### config.mk
export PLATFORM = ihp-sg13g2
export DESIGN_NAME = conv_weight_stream_gen
export DESIGN_NICKNAME = d
export VERILOG_FILES = /design/src/rtl/conv_weight_stream_gen_pkg.sv /design/src/rtl/conv_weight_rd_pipe.sv /design/src/rtl/conv_weight_stream_gen.sv
export SDC_FILE = /design/constraint.sdc
export NUM_CORES = 1
export LEC_CHECK = 0
export ABC_AREA = 1
export BUFFER_PORTS_ARGS = -buffer_cell sg13g2_buf_2
export CAP_MARGIN = 20
export CELL_PAD_IN_SITES_DETAIL_PLACEMENT = 0
export CELL_PAD_IN_SITES_GLOBAL_PLACEMENT = 2
export CORE_MARGIN = 20
export CORE_UTILIZATION = 36
export CTS_BUF_LIST = sg13g2_buf_8
export DETAILED_ROUTE_END_ITERATION = 12
export HOLD_SLACK_MARGIN = 0.1
export PLACE_DENSITY_LB_ADDON = 0.05
export RECOVER_POWER = 100
export SYNTH_ARGS = -nofsm -noshare
export SYNTH_HDL_FRONTEND = slang
export SYNTH_SLANG_ARGS = --single-unit
### constraint.sdc
create_clock -name clk -period 1.61 [get_ports clk]
set_input_delay 0.161 -clock clk [delete_from_list [all_inputs] [get_ports clk]]
set_output_delay 0.161 -clock clk [all_outputs]
set_load 0.01 [all_outputs]
### src/rtl/conv_weight_stream_gen_pkg.sv
// Shared types and sizing helpers for the conv weight stream generator.
package conv_weight_stream_gen_pkg;

  // Default layer geometry (matches the 3x3, 64-in / 64-out conv layers)
  localparam int DEF_DATA_WIDTH      = 32;
  localparam int DEF_CHANNEL_NUM_IN  = 64;
  localparam int DEF_CHANNEL_NUM_OUT = 64;
  localparam int DEF_KERNEL          = 3;
  localparam int DEF_ADDR_WIDTH      = 16;
  localparam int DEF_MEM_LATENCY     = 2;

  // Sequencer states
  typedef enum logic [1:0] {
    ST_IDLE  = 2'd0,
    ST_FETCH = 2'd1,
    ST_DRAIN = 2'd2
  } state_t;

  // Sideband tags that travel with each outstanding memory read
  typedef struct packed {
    logic valid;
    logic last_kernel;
    logic last_weight;
  } rd_tag_t;

  // Taps per (co,ci) pair
  function automatic int calc_taps(input int kernel);
    return kernel * kernel;
  endfunction

  // Weights in one complete set
  function automatic int calc_total(input int cin, input int cout, input int kernel);
    return cout * cin * kernel * kernel;
  endfunction

  // Bits needed to count 0..n-1, never less than one
  function automatic int width_of(input int n);
    return (n <= 2) ? 1 : $clog2(n);
  endfunction

endpackage

### src/rtl/conv_weight_rd_pipe.sv
// Delay line that carries valid/marker tags alongside in-flight memory reads
// and registers the returned word plus tags onto the weight outputs.
module conv_weight_rd_pipe
  import conv_weight_stream_gen_pkg::*;
#(
  parameter int DATA_WIDTH = DEF_DATA_WIDTH,
  parameter int LATENCY    = DEF_MEM_LATENCY
) (
  input  logic                  clk,
  input  logic                  reset,
  input  logic                  issue,
  input  logic                  tag_last_kernel,
  input  logic                  tag_last_weight,
  input  logic [DATA_WIDTH-1:0] mem_rd_data,
  output logic                  valid,
  output logic [DATA_WIDTH-1:0] data,
  output logic                  last_kernel,
  output logic                  last_weight,
  output logic                  in_flight
);

  rd_tag_t stage_in [LATENCY];
  rd_tag_t stage_q  [LATENCY];
  rd_tag_t tail;

  // Stage 0 is fed by the issuing read, every later stage by its predecessor
  for (genvar gi = 0; gi < LATENCY; gi++) begin : g_stage
    if (gi == 0) begin : g_head
      assign stage_in[gi] = rd_tag_t'({issue, tag_last_kernel, tag_last_weight});
    end else begin : g_body
      assign stage_in[gi] = stage_q[gi-1];
    end
  end

  assign tail = stage_q[LATENCY-1];

  // Advance the tag delay line; reset discards every outstanding read
  always_ff @(posedge clk or negedge reset) begin
    if (!reset) begin
      for (int i = 0; i < LATENCY; i++) begin
        stage_q[i] <= '0;
      end
    end else begin
      for (int i = 0; i < LATENCY; i++) begin
        stage_q[i] <= stage_in[i];
      end
    end
  end

  // Capture the returned word with its tags; data holds while no word arrives
  always_ff @(posedge clk or negedge reset) begin
    if (!reset) begin
      valid       <= 1'b0;
      data        <= '0;
      last_kernel <= 1'b0;
      last_weight <= 1'b0;
    end else begin
      valid       <= tail.valid;
      last_kernel <= tail.valid & tail.last_kernel;
      last_weight <= tail.valid & tail.last_weight;
      if (tail.valid) begin
        data <= mem_rd_data;
      end
    end
  end

  // Anything still travelling, including the word currently on the output
  always_comb begin
    in_flight = valid;
    for (int i = 0; i < LATENCY; i++) begin
      in_flight = in_flight | stage_q[i].valid;
    end
  end

endmodule

### src/rtl/conv_weight_stream_gen.sv
// Streams one layer's weights from a fixed-latency weight memory to a 3x3
// conv layer, co outer / ci middle / tap inner, with stall and frame markers.
module conv_weight_stream_gen
  import conv_weight_stream_gen_pkg::*;
#(
  parameter int DATA_WIDTH      = DEF_DATA_WIDTH,
  parameter int CHANNEL_NUM_IN  = DEF_CHANNEL_NUM_IN,
  parameter int CHANNEL_NUM_OUT = DEF_CHANNEL_NUM_OUT,
  parameter int KERNEL          = DEF_KERNEL,
  parameter int ADDR_WIDTH      = DEF_ADDR_WIDTH,
  parameter int BASE_ADDR       = 0,
  parameter int MEM_LATENCY     = DEF_MEM_LATENCY
) (
  input  logic                  clk,
  input  logic                  reset,
  input  logic                  start,
  input  logic                  hold,
  output logic                  mem_rd_en,
  output logic [ADDR_WIDTH-1:0] mem_addr,
  input  logic [DATA_WIDTH-1:0] mem_rd_data,
  output logic                  valid_weight_out,
  output logic [DATA_WIDTH-1:0] weight_out,
  output logic                  last_kernel,
  output logic                  last_weight,
  output logic                  busy,
  output logic                  done
);

  localparam int TAPS   = calc_taps(KERNEL);
  localparam int TOTAL  = calc_total(CHANNEL_NUM_IN, CHANNEL_NUM_OUT, KERNEL);
  localparam int PAIRS  = CHANNEL_NUM_OUT * CHANNEL_NUM_IN;
  localparam int CNT_W  = width_of(TOTAL);
  localparam int TAP_W  = width_of(TAPS);
  localparam int PAIR_W = width_of(PAIRS);

  localparam logic [TAP_W-1:0]      TAP_LAST  = TAP_W'(TAPS - 1);
  localparam logic [PAIR_W-1:0]     PAIR_LAST = PAIR_W'(PAIRS - 1);
  localparam logic [ADDR_WIDTH-1:0] BASE      = ADDR_WIDTH'(BASE_ADDR);

  state_t            state;
  state_t            state_next;
  logic [CNT_W-1:0]  count;
  logic [TAP_W-1:0]  tap;
  logic [PAIR_W-1:0] pair;
  logic              issue;
  logic              done_int;
  logic              in_flight;
  logic              tag_last_kernel;
  logic              tag_last_weight;

  // Markers for the read about to be issued; pair counter only serves these
  assign tag_last_kernel = (tap == TAP_LAST);
  assign tag_last_weight = tag_last_kernel && (pair == PAIR_LAST);

  // Sequencer state register
  always_ff @(posedge clk or negedge reset) begin
    if (!reset) begin
      state <= ST_IDLE;
    end else begin
      state <= state_next;
    end
  end

  // Next state, read issue and completion; start only counts in IDLE
  always_comb begin
    state_next = state;
    issue      = 1'b0;
    done_int   = 1'b0;
    case (state)
      ST_IDLE: begin
        if (start) begin
          state_next = ST_FETCH;
        end
      end
      ST_FETCH: begin
        if (!hold) begin
          issue = 1'b1;
          if (tag_last_weight) begin
            state_next = ST_DRAIN;
          end
        end
      end
      ST_DRAIN: begin
        if (!in_flight) begin
          done_int   = 1'b1;
          state_next = ST_IDLE;
        end
      end
      default: begin
        state_next = ST_IDLE;
      end
    endcase
  end

  // Linear read counter plus tap/pair counters; all zeroed on an accepted start
  always_ff @(posedge clk or negedge reset) begin
    if (!reset) begin
      count <= '0;
      tap   <= '0;
      pair  <= '0;
    end else if (state == ST_IDLE && start) begin
      count <= '0;
      tap   <= '0;
      pair  <= '0;
    end else if (issue) begin
      count <= count + 1'b1;
      if (tag_last_kernel) begin
        tap  <= '0;
        pair <= pair + 1'b1;
      end else begin
        tap <= tap + 1'b1;
      end
    end
  end

  assign mem_rd_en = issue;
  assign mem_addr  = issue ? (BASE + ADDR_WIDTH'(count)) : '0;
  assign done      = done_int;
  assign busy      = (state != ST_IDLE) && !done_int;

  conv_weight_rd_pipe #(
    .DATA_WIDTH (DATA_WIDTH),
    .LATENCY    (MEM_LATENCY)
  ) u_rd_pipe (
    .clk             (clk),
    .reset           (reset),
    .issue           (issue),
    .tag_last_kernel (tag_last_kernel),
    .tag_last_weight (tag_last_weight),
    .mem_rd_data     (mem_rd_data),
    .valid           (valid_weight_out),
    .data            (weight_out),
    .last_kernel     (last_kernel),
    .last_weight     (last_weight),
    .in_flight       (in_flight)
  );

endmodule

Yosys cells after proc, flatten, opt, wreduce, memory -nomap -nowiden
Index checks and enable logic that the tools add are counted.
Storage, ports and cells
  register bits after elaboration: 75
  output and inout bits: 54
  bits in latches: 0
  bits in writable memories: 0
  memories kept: 0
  memory bits (read-only): 0
Cells by class
  divide/modulo/power cells: 0
  add/subtract/negate cells: 3
  bitwise logic cells: 4
  equal/unequal tests: 8
  magnitude comparators: 0
  shift operators: 0
  muxes and demuxes: 18
  multiply operators: 0
  reduce and logical (&&, ||, !) cells: 10
Operators with widths (count)
  2-to-1 mux 16 bit: 3
  2-to-1 mux 12 bit: 3
  adder 16 x 1 -> 16 bit (second input constant): 1
  adder 12 x 1 -> 12 bit (second input constant): 1
  equality test 12 bit (second input constant): 1
  2-to-1 mux 4 bit: 3
  2-to-1 mux 2 bit: 4
  != test 2 bit (second input constant): 4
  case mux 2 bit (3 select lines): 1
  nonzero test 2 bit: 3
  adder 4 x 1 -> 4 bit (second input constant): 1
  equality test 4 bit (second input constant): 1
  2-to-1 mux 1 bit: 4
  AND reduction 4 bit: 1
  logical AND 1 bit: 3
  AND 1 bit: 2
  equality test 2 x 1 -> 1 bit (second input constant): 1
  equality test 2 bit (second input constant): 1
  zero test 2 bit: 1
  bitwise OR 1 bit: 2
  AND reduction 2 bit: 1
  zero test 1 bit: 1

Depth between registers and ports, before layout
Gate-level depths: netlist of run 1.
  depth after elaboration: 6
  mapped depth: 11
  gate-level depth less buffers: 11

Hierarchy
Synthesis of run 1 repeated with hierarchy kept, for this count alone.
Unflattened totals
  cells, all modules: 381
  area total of the unflattened synthesis: 6510.0 um^2
By module, submodules not included
  conv_weight_stream_gen: area an instance 3258.6 um^2, cells an instance 230, sequential area each 1665.6 um^2, instances 1
  conv_weight_rd_pipe: area an instance 3251.4 um^2, cells an instance 151, sequential area each 2008.5 um^2, instances 1

Worst setup path before layout of run 1
Ideal clock, no wire load.
  path kind: register -> register
  start point: reg state[1]
  end point: reg count[12]
  path buffers: 0
  arrival time: 1151 ps
  period minus slack after synthesis: 1271 ps
  stages on the path, launching flop included: 12
  setup slack: 339 ps
  path through: dfrbpq_1 inv_4 nand2_2 nor2_2 inv_4 nor2_2 nand2_2 nor4_2 nand2_2 nor4_2 o21ai_1 nor2b_1
On the way
  word-level cells in the longest chain between the ends: 3
  elaborated cells on any way between the ends: 6
  those cells by class: eq/ne (1); mux (2); reduce/logical (3)
RTL lines
  start, declared: RTL line conv_weight_stream_gen.sv:40  | state_t state;
  start signal, assigned: RTL line conv_weight_stream_gen.sv:60  | state <= state_next;
  equality test 2 x 1 -> 1 bit: RTL line conv_weight_stream_gen.sv:69  | case (state)
  2-to-1 mux 1 bit: RTL line conv_weight_stream_gen.sv:69
  named net mem_rd_en: RTL line conv_weight_stream_gen.sv:18  | output logic mem_rd_en,
  nonzero test 2 bit (no line)
  end signal, assigned: RTL line conv_weight_stream_gen.sv:106  | count <= count + 1'b1;
  end, declared: RTL line conv_weight_stream_gen.sv:42  | logic [CNT_W-1:0] count;
The timed path passes the listed nets, and every way through them passes these cells.
A chain may end at the register's enable or synchronous reset.

Worst setup path in the final report of run 1
  start point: reg pair[0]
  end point: reg state[1]
On the way
  word-level cells in the longest chain between the ends: 4
RTL lines
  start, declared: RTL line conv_weight_stream_gen.sv:44  | logic [PAIR_W-1:0] pair;
  start signal, assigned: RTL line conv_weight_stream_gen.sv:109  | pair <= pair + 1'b1;
  equality test 12 bit: RTL line conv_weight_stream_gen.sv:53  | assign tag_last_weight = tag_last_kernel && (pair == PAIR_LAST);
  logical AND 1 bit: RTL line conv_weight_stream_gen.sv:53
  != test 2 bit (no line)
  AND reduction 4 bit (no line)
No other way between the ends.

==> results.sh, run 1 <==
export IMPL_status="finished with violations"
export IMPL_violations="max-fanout violations"
export IMPL_drtIter0Drc=86
export IMPL_metal4_usage_pct=0
export IMPL_clkSlewWorstSetupHoldPaths_ns=0.03
export IMPL_critPathMaxFanout=4
export IMPL_vias=2515
export IMPL_leakage_uw=0.567
export IMPL_setup_slack_ns=0.165
export IMPL_rows=33
export IMPL_num_io_pins=90
export IMPL_first_pass_iters=4
export IMPL_cts_buffers=17
export IMPL_grt_pass1_vias=2757
export IMPL_cts_resized=0
export IMPL_startpoint_type="register"
export IMPL_cts_tree="done"
export IMPL_route_detailed_drc=0
export IMPL_clock_skew_ns=0.0139
export IMPL_n_fill_cell=999
export IMPL_routed_wl_mm=11.2
export IMPL_overflow=0
export IMPL_die_width_um=169
export IMPL_ys_types=23
export IMPL_cap_violations=0
export IMPL_globalRouteTotalUtil_pct=5.51
export IMPL_worst_slew_pin_slew_ns=0.241
export IMPL_gp_congestion=0.521
export IMPL_crit_type="register to register"
export IMPL_setup_violations=0
export IMPL_ff2ff_path_depth=10
export IMPL_yosysWarningCount=1
export IMPL_tap_cells=0
export IMPL_top_usage_layer="Metal2"
export IMPL_cts_max_level=4
export IMPL_ir_worst_vdd_mv=12.8
export IMPL_place_ws_ns=0.173
export IMPL_power_density_nw_per_um2=683
export IMPL_syn_instance_count=316
export IMPL_design_area_um2=7360
export IMPL_finalHoldViolCount=0
export IMPL_ant_nets=0
export IMPL_fmax_ghz=0.692
export IMPL_areaGrowthSynthToFinish_pct=23.6
export IMPL_dieArea_um2=28400
export IMPL_io_buffers=89
export IMPL_grt_pass1_wl_mm=17.4
export IMPL_insertion_delay_ns=0.23
export IMPL_rsz0062_at_grt="false"
export IMPL_maxSlewHeadroom_pct=90.4
export IMPL_min_period_ns=1.44
export IMPL_finalSetupTns_ns=0
export IMPL_hold_class="input pin to register"
export IMPL_cp_arrival_ns=1.55
export IMPL_chipHeight_um=169
export IMPL_slew_violations=0
export IMPL_core_area_um2=16000
export IMPL_instances_no_fill=459
export IMPL_cts_root_buffer="buf_8"
export IMPL_drv_fanout=1
export IMPL_critPathCaptureType="register"
export IMPL_placedInstanceArea_um2=6940
export IMPL_syn_nets=352
export IMPL_ys_seq_area_share_pct=61.7
export IMPL_place_inst=429
export IMPL_grt_use_metal2_pct=12.4
export IMPL_synthesis_area_um2=5950
export IMPL_critical_path_required_ns=1.72
export IMPL_grt_use_metal3_pct=9.90
export IMPL_hold_path_cell_count=2
export IMPL_drive_gt1_share_pct=14.2
export IMPL_initial_utilization_pct=37.2
export IMPL_viasPerCell=5.48
export IMPL_antenna_found_initial=0
export IMPL_antennaDiodeCount=0
export IMPL_syn_avg_cell_area_um2=18.8
export IMPL_grt_max_degree=17
export IMPL_dp_final_hpwl_mm=8.88
export IMPL_wl_per_cell_um=24.5
export IMPL_cts_sinks=75
export IMPL_nets=492
export IMPL_cts_buffer_depth=2
export IMPL_post_route_period_util_pct=89.8
export IMPL_synth_seq_cells=75
[critical path: stages (launching register included)]
cell	delay (ns)
dfrbpq_1	0.19
nand2_2	0.06
nor2b_1	0.08
nand2_1	0.10
nor2b_2	0.08
nand4_1	0.20
nor3_2	0.17
nand3_1	0.18
nor3_2	0.12
nand3_1	0.09
nand2_1	0.05
[layout make-up]
type / instances / area [um^2] / share of cell area (%)
sequential: 75 / 3670 / 49.9
multi-input combinational: 187 / 1940 / 26.4
timing repair buffer: 128 / 1050 / 14.2
clock buffer: 17 / 401 / 5.45
inverter: 47 / 267 / 3.63
clock inverter: 5 / 27.2 / 0.370
[routing by layer]
layer,vias up,wire length [um]
Metal1,1381,-
Metal2,1128,5620
Metal3,6,5590
Metal4,0,23
Metal5,-,0
[cells in the mapped netlist (all sizes together)]
| master | n | area [um^2] |
|---|---|---|
| nand2 | 23 | 185 |
| nand3 | 10 | 90.7 |
| nand2b | 1 | 9.07 |
| nand4 | 4 | 43.5 |
| nor2 | 55 | 414 |
| inv | 47 | 269 |
| dfrbpq | 75 | 3670 |
| o21ai | 10 | 90.7 |
| and2 | 1 | 9.07 |
| nor2b | 6 | 58.1 |
| mux2 | 32 | 581 |
| nor4 | 2 | 43.5 |
| a22oi | 1 | 10.8 |
| a221oi | 4 | 58.1 |
| buf | 7 | 50.8 |
| a21oi | 9 | 81.6 |
| nor3 | 29 | 285 |
[registers in the layout, indices dropped and copies added (netlist names)]
register,cells
count,16
pair,12
state,2
tap,4
u_rd_pipe.data,32
u_rd_pipe.last_kernel,1
u_rd_pipe.last_weight,1
u_rd_pipe.stage_in,3
u_rd_pipe.stage_q,3
u_rd_pipe.valid,1
[cells by family after synthesis]
family | count (synthesis) | share of synthesized area [%]
buffers and inverters | 54 | 5.36
AOI/OAI and AO/OA | 24 | 4.05
muxes | 32 | 9.75
and+or+nand+nor | 131 | 19.1
DFF | 75 | 61.7
[cells in the final DEF, fill, tap and decap left out, drive strengths merged]
| cell | n |
|---|---|
| dlygate4sd3 | 6 |
| inv | 52 |
| nand4 | 4 |
| dfrbpq | 75 |
| and2 | 1 |
| mux2 | 32 |
| nor2 | 55 |
| nor2b | 6 |
| o21ai | 10 |
| a21oi | 9 |
| a221oi | 4 |
| nand2b | 1 |
| a22oi | 1 |
| nand2 | 23 |
| nand3 | 10 |
| buf | 139 |
| nor3 | 29 |
| nor4 | 2 |
[report_power, final]
part	switching [uW]	internal (uW)
clock network	481	776
registers	114	2970
logic	375	308
[path summary, 6_finish.rpt]
kind                                            start                   end  slack, ns
min in group asynchronous                       reset                tap[0]       0.19
max in group asynchronous                       reset              count[3]       0.87
worst max-delay path                          pair[0]              state[1]       0.17
worst min register to register  u_rd_pipe.stage_in[0]  u_rd_pipe.stage_q[0]       0.19
worst max register to register                pair[0]              state[1]       0.17
worst min-delay path                  mem_rd_data[10]    u_rd_pipe.data[10]       0.12
[per-stage QoR]
step	utilization (%)	total power, uW	hold slack, ns
2_1_floorplan	-	3500	0.184
3_3_place_gp	43.4	3840	0.186
3_5_place_dp	43.4	3840	0.188
4_1_cts	46.1	5120	0.110
5_1_grt	46.0	5270	0.101
6_report	46.0	5030	0.124
[what timing repair did]
action                                  in CTS  in global routing
hold buffers                                 0                  6
endpoints found under the hold margin        0                  6
setup buffers                                0                  2
endpoints found under the setup margin       0                  1
No activity file was read; power rests on OpenSTA's default activity.
==> inputs of run 2 (changes only) <==
Settings changed: CORE_UTILIZATION 36 to 30, HOLD_SLACK_MARGIN 0.1 to 0.02.
==> results.sh, run 2 (synthesis results as in run 1) <==
export IMPL_status="finished with violations"
export IMPL_violations="max-fanout violations"
export IMPL_switching_share_pct=19.7
export IMPL_clkSlewWorstSetupHoldPaths_ns=0.03
export IMPL_finish_utilization_pct=37.8
export IMPL_top_layer_used="Metal4"
export IMPL_critPathMaxFanout=6
export IMPL_grt_pass1_wl_mm=18.8
export IMPL_path_cells="inv_4 -> nand2_1 -> nor2_1 -> inv_4 -> nor2_2 -> nand2_2 -> nor4_2 -> nand2_2 -> nor3_1 -> nor2_1 -> nor3_1"
export IMPL_routed_wl_mm=12.0
export IMPL_antennaDiodeCount=0
export IMPL_power_internal_uw=4050
export IMPL_crit_type="register to register"
export IMPL_critPathCaptureType="register"
export IMPL_power_frac_seq_pct=61.2
export IMPL_gp_congestion=0.566
export IMPL_clock_skew_ns=0.00247
export IMPL_n_fill_cell=1240
export IMPL_cts_resized=0
export IMPL_cts_root_buffer="buf_8"
export IMPL_finalSetupTns_ns=0
export IMPL_switchingPower_uw=995
export IMPL_critical_path_required_ns=1.70
export IMPL_maxSlewHeadroom_pct=90.7
export IMPL_overflow=0
export IMPL_power_density_nw_per_um2=697
export IMPL_dieArea_um2=32700
export IMPL_route_detailed_drc=0
export IMPL_ff2ff_path_depth=11
export IMPL_cp_arrival_ns=1.51
export IMPL_tap_cells=0
export IMPL_drive_gt1_share_pct=14.2
export IMPL_comb_power_share_pct=13.4
export IMPL_hold_path_cell_count=2
export IMPL_whs_ns=0.127
export IMPL_dr_wl_metal4_um=20
export IMPL_cts_tree="done"
export IMPL_design_area_um2=7230
export IMPL_vias=2490
export IMPL_route_metal3_wl_mm=5.95
export IMPL_cp_slowest_stage_delay_ns=0.19
export IMPL_rrSetupSlack_ns=0.19
export IMPL_cts_max_level=4
export IMPL_rsz0062_at_grt="false"
export IMPL_mostFrequentLayoutCell="buf_1"
export IMPL_antenna_found_initial=0
export IMPL_nets=483
export IMPL_placedInstanceArea_um2=6930
export IMPL_fmax_ghz=0.705
export IMPL_min_period_ns=1.42
export IMPL_slew_violations=0
export IMPL_worst_slew_pin_slew_ns=0.234
export IMPL_cap_violations=0
export IMPL_setup_violations=0
export IMPL_wl_per_cell_um=26.6
export IMPL_startpoint_type="register"
export IMPL_chipHeight_um=181
export IMPL_drv_fanout=1
export IMPL_io_buffers=89
export IMPL_regMostFlops="u_rd_pipe.data"
export IMPL_hold_buffers=0
export IMPL_cts_setup_buffers=0
export IMPL_cts_sinks=75
export IMPL_cts_buffers=17
export IMPL_globalRouteTotalUtil_pct=5.16
export IMPL_rows=36
export IMPL_crit_slowest_cell="dfrbpq_1"
export IMPL_hold_class="input pin to register"
export IMPL_post_route_period_util_pct=88.1
export IMPL_die_width_um=181
export IMPL_most_common_layout_cells="84 x buf_1, 75 x dfrbpq_1, 53 x nor2_1, 50 x inv_1, 35 x buf_2"
export IMPL_drtIter0Drc=88
export IMPL_largest_reg_flops=32
export IMPL_clkPwrFrac_pct=25.4
export IMPL_grt_max_degree=17
export IMPL_areaGrowthSynthToFinish_pct=21.5
export IMPL_core_area_um2=19100
export IMPL_ir_worst_vdd_mv=15.3
export IMPL_leakage_uw=0.774
export IMPL_ant_nets=0
export IMPL_wl_metal2_mm=6.01
export IMPL_finalHoldViolCount=0
export IMPL_viasPerCell=5.53
export IMPL_grt_pass1_vias=2747
export IMPL_dp_final_hpwl_mm=9.58
export IMPL_top_regs="u_rd_pipe.data x32, count x16, pair x12"
export IMPL_initial_utilization_pct=31.1
export IMPL_cts_buffer_depth=2
export IMPL_insertion_delay_ns=0.22
export IMPL_num_io_pins=90
export IMPL_first_pass_iters=4
-- run 2: cell types whose count changed in the layout (fill, tap and decap cells not counted), sizes merged --
cell	change
dlygate4sd3	-6
buf	-3
-- run 2: critical path: cells and delay by family, from the launching register on --
| family | cells | cell delay, ns |
|---|---|---|
| buffers and inverters | 2 | 0.10 |
| AND/OR/NAND/NOR | 9 | 1.00 |
| flip-flops | 1 | 0.19 |
-- run 2: cell type report --
type	count	area [um^2]	area share [%]
clock inverter	5	27.2	0.376
sequential	75	3670	50.8
inverter	47	267	3.69
multi-input combinational	187	1940	26.8
timing repair buffer	119	927	12.8
clock buffer	17	401	5.54
-- run 2: power by group through the flow --
stage	Combinational, uW	Clock (uW)	Sequential, uW
floorplan	385	0	3120
global placement	748	0	3110
detailed placement	741	0	3110
CTS	740	1320	3100
global route	771	1380	3120
finish	675	1280	3090
-- run 2: per-stage QoR --
stage,setup WS (ns),instances,total power (uW)
2_1_floorplan,0.339,316,3500
3_3_place_gp,0.170,428,3860
3_5_place_dp,0.212,428,3850
4_1_cts,0.191,450,5150
5_1_grt,0.0313,450,5270
6_report,0.191,450,5040
-- run 2: final timing paths --
| check | startpoint | endpoint |
|---|---|---|
| worst max-delay path | state[1] | count[11] |
| worst min-delay path | mem_rd_data[3] | u_rd_pipe.data[3] |
| worst max register to register | state[1] | count[11] |
| worst min register to register | u_rd_pipe.stage_in[0] | u_rd_pipe.stage_q[0] |
| max in group asynchronous | reset | count[5] |
| min in group asynchronous | reset | pair[5] |
-- run 2: layer usage --
layer	track usage (%)	up-vias
Metal3	9.31	4
Metal2	11.5	1118
Metal4	0	0
Metal5	0	-
Metal1	-	1368
==> inputs of run 3 (changes only) <==
Settings changed: ABC_AREA 1 to default, MAX_ROUTING_LAYER from default to Metal4.
==> results.sh, run 3 <==
export IMPL_largest_reg_flops=32
export IMPL_io_buffers=89
export IMPL_ir_worst_vdd_mv=6.45
export IMPL_rrSetupSlack_ns=0.37
export IMPL_chipHeight_um=183
export IMPL_clkPwrFrac_pct=27.4
export IMPL_ant_nets=0
export IMPL_critPathCaptureType="output pin"
export IMPL_most_common_layout_cells="84 x buf_1, 75 x dfrbpq_1, 41 x mux2_1, 36 x buf_2, 25 x nor2_1"
export IMPL_initial_utilization_pct=30.7
export IMPL_cp_arrival_ns=1.20
export IMPL_worstHoldStart="mem_rd_data[6]"
export IMPL_r2r_start="state[1]"
export IMPL_dp_final_hpwl_mm=9.29
export IMPL_cts_buffers=17
export IMPL_clkSlewWorstSetupHoldPaths_ns=0.03
export IMPL_overflow=0
export IMPL_cpMostUsedCell="buf_1"
export IMPL_synth_ff_type="dfrbpq_1"
export IMPL_maxSlewHeadroom_pct=83.9
export IMPL_dieArea_um2=33400
export IMPL_clock_skew_ns=0.00377
export IMPL_tap_cells=0
export IMPL_yosysMostFrequentCell="dfrbpq_1"
export IMPL_top_regs="u_rd_pipe.data x32, count x16, pair x12"
export IMPL_cts_root_buffer="buf_8"
export IMPL_ys_top_cells_by_count="75 x dfrbpq_1, 41 x mux2_1, 24 x nor2_1"
export IMPL_drv_fanout=1
export IMPL_hold_path_cell_count=2
export IMPL_status="finished with violations"
export IMPL_switchingPower_uw=853
export IMPL_routed_wl_mm=12.0
export IMPL_fmax_ghz=0.735
export IMPL_synth_seq_cells=75
export IMPL_ys_seq_area_share_pct=60.1
export IMPL_ys_types=30
export IMPL_synthTopCellsByArea="dfrbpq_1 60%, mux2_1 12%, nor2_1 2.8%, and2_1 2.7%, nand4_1 2.7%"
export IMPL_worst_slew_pin_slew_ns=0.403
export IMPL_finish_utilization_pct=36.8
export IMPL_mostFrequentLayoutCell="buf_1"
export IMPL_antennaDiodeCount=0
export IMPL_core_area_um2=19900
export IMPL_power_internal_uw=3810
export IMPL_cts_tree="done"
export IMPL_rsz0062_at_grt="false"
export IMPL_drive_gt1_share_pct=13.3
export IMPL_route_detailed_drc=0
export IMPL_switching_share_pct=18.3
export IMPL_finalHoldViolCount=0
export IMPL_yosysTopAreaCell="dfrbpq_1"
export IMPL_rows=37
export IMPL_die_width_um=183
export IMPL_setup_slack_ns=0.249
export IMPL_leakage_uw=0.822
export IMPL_cts_setup_buffers=0
export IMPL_ff2ff_path_depth=5
export IMPL_crit_slowest_cell="dfrbpq_1"
export IMPL_min_period_ns=1.36
export IMPL_wl_per_cell_um=28.3
export IMPL_path_cells="buf_1 -> nand2_1 -> inv_2 -> buf_2 -> and2_1 -> buf_1"
export IMPL_antenna_found_initial=0
export IMPL_nets=455
export IMPL_cap_violations=0
export IMPL_setup_violations=0
export IMPL_syn_instance_count=294
export IMPL_comb_power_share_pct=10.1
export IMPL_gp_congestion=0.662
export IMPL_violations="max-fanout violations"
export IMPL_viasPerCell=5.90
export IMPL_cp_slowest_stage_delay_ns=0.24
export IMPL_synthesis_area_um2=6110
export IMPL_first_pass_iters=5
export IMPL_grt_pass1_wl_mm=18.5
export IMPL_vias=2491
export IMPL_num_io_pins=90
export IMPL_hold_buffers=0
export IMPL_r2r_end="pair[10]"
export IMPL_startpoint_type="register"
export IMPL_finalSetupTns_ns=0
export IMPL_syn_avg_cell_area_um2=20.8
export IMPL_power_uw=4660
export IMPL_drtIter0Drc=82
export IMPL_critPathMaxFanout=8
export IMPL_syn_nets=330
export IMPL_cts_resized=0
export IMPL_areaGrowthSynthToFinish_pct=19.9
export IMPL_power_frac_seq_pct=62.6
export IMPL_grt_pass1_vias=2777
export IMPL_yosysWarningCount=1
export IMPL_regMostFlops="u_rd_pipe.data"
export IMPL_hold_class="input pin to register"
export IMPL_critical_path_required_ns=1.45
export IMPL_hold_end="u_rd_pipe.data[6]"
export IMPL_post_route_period_util_pct=84.6
export IMPL_cts_buffer_depth=2
export IMPL_insertion_delay_ns=0.23
export IMPL_place_ws_ns=0.339
export IMPL_cts_max_level=4
export IMPL_crit_type="register to output pin"
export IMPL_power_density_nw_per_um2=636
export IMPL_globalRouteTotalUtil_pct=6.94
export IMPL_grt_max_degree=17
export IMPL_slew_violations=0
export IMPL_synth_top_area_share_pct=60.1
export IMPL_cts_sinks=75
run 3: power by group through the flow:
stage / clock (uW) / sequential [uW] / combinational (uW)
6_report: 1280 / 2920 / 469
5_1_grt: 1400 / 2940 / 529
4_1_cts: 1310 / 2920 / 510
3_5_place_dp: 0 / 2940 / 504
3_3_place_gp: 0 / 2940 / 506
2_1_floorplan: 0 / 2930 / 291
run 3: kinds of logic after synthesis:
group / Yosys count / synth area share (%)
buffers and inverters: 31 / 3.71
AND/OR/NAND/NOR: 109 / 17.4
XOR/XNOR: 9 / 2.14
flip-flops: 75 / 60.1
multiplexers: 41 / 12.2
AO/OA/AOI/OAI: 29 / 4.45
run 3: final cells by class:
| cell class | count | area [um^2] |
|---|---|---|
| fill | 1288 | 12600 |
| clock buffer | 17 | 401 |
| clock inverter | 5 | 27.2 |
| inverter | 17 | 94.3 |
| sequential | 75 | 3670 |
| timing repair buffer | 120 | 936 |
| multi-input combinational | 188 | 2200 |
run 3: metal layers:
| metal | routed length [um] | share of wire (%) | GRT usage (%) | vias to the layer above |
|---|---|---|---|---|
| Metal1 | - | - | - | 1338 |
| Metal5 | 0 | 0 | - | - |
| Metal2 | 5650 | 47 | 11.2 | 1147 |
| Metal3 | 6270 | 52 | 9.03 | 6 |
| Metal4 | 44 | 0.37 | 0 | 0 |
run 3: worst max-delay path by stage:
stage | end | cells after the start | from
after floorplan | pair[6] | 5 | tap[3]
after global placement | mem_addr[13] | 6 | state[0]
after detailed placement | pair[10] | 5 | state[1]
after CTS | mem_addr[15] | 6 | state[0]
after global routing | mem_addr[10] | 6 | state[0]
final | mem_addr[13] | 6 | state[0]
run 3: critical path: cells and delay by family (launching register included):
family | cells | cell delay [ns]
buf+inv | 4 | 0.53
flops | 1 | 0.24
simple gates | 2 | 0.20
run 3: stage by stage:
step,cell area [um^2],hold slack (ns),instances
after detailed placement,7010,0.184,400
final,7330,0.128,422
after floorplan,6110,0.184,294
after global routing,7330,0.101,422
after CTS,7440,0.112,422
after global placement,7010,0.188,400
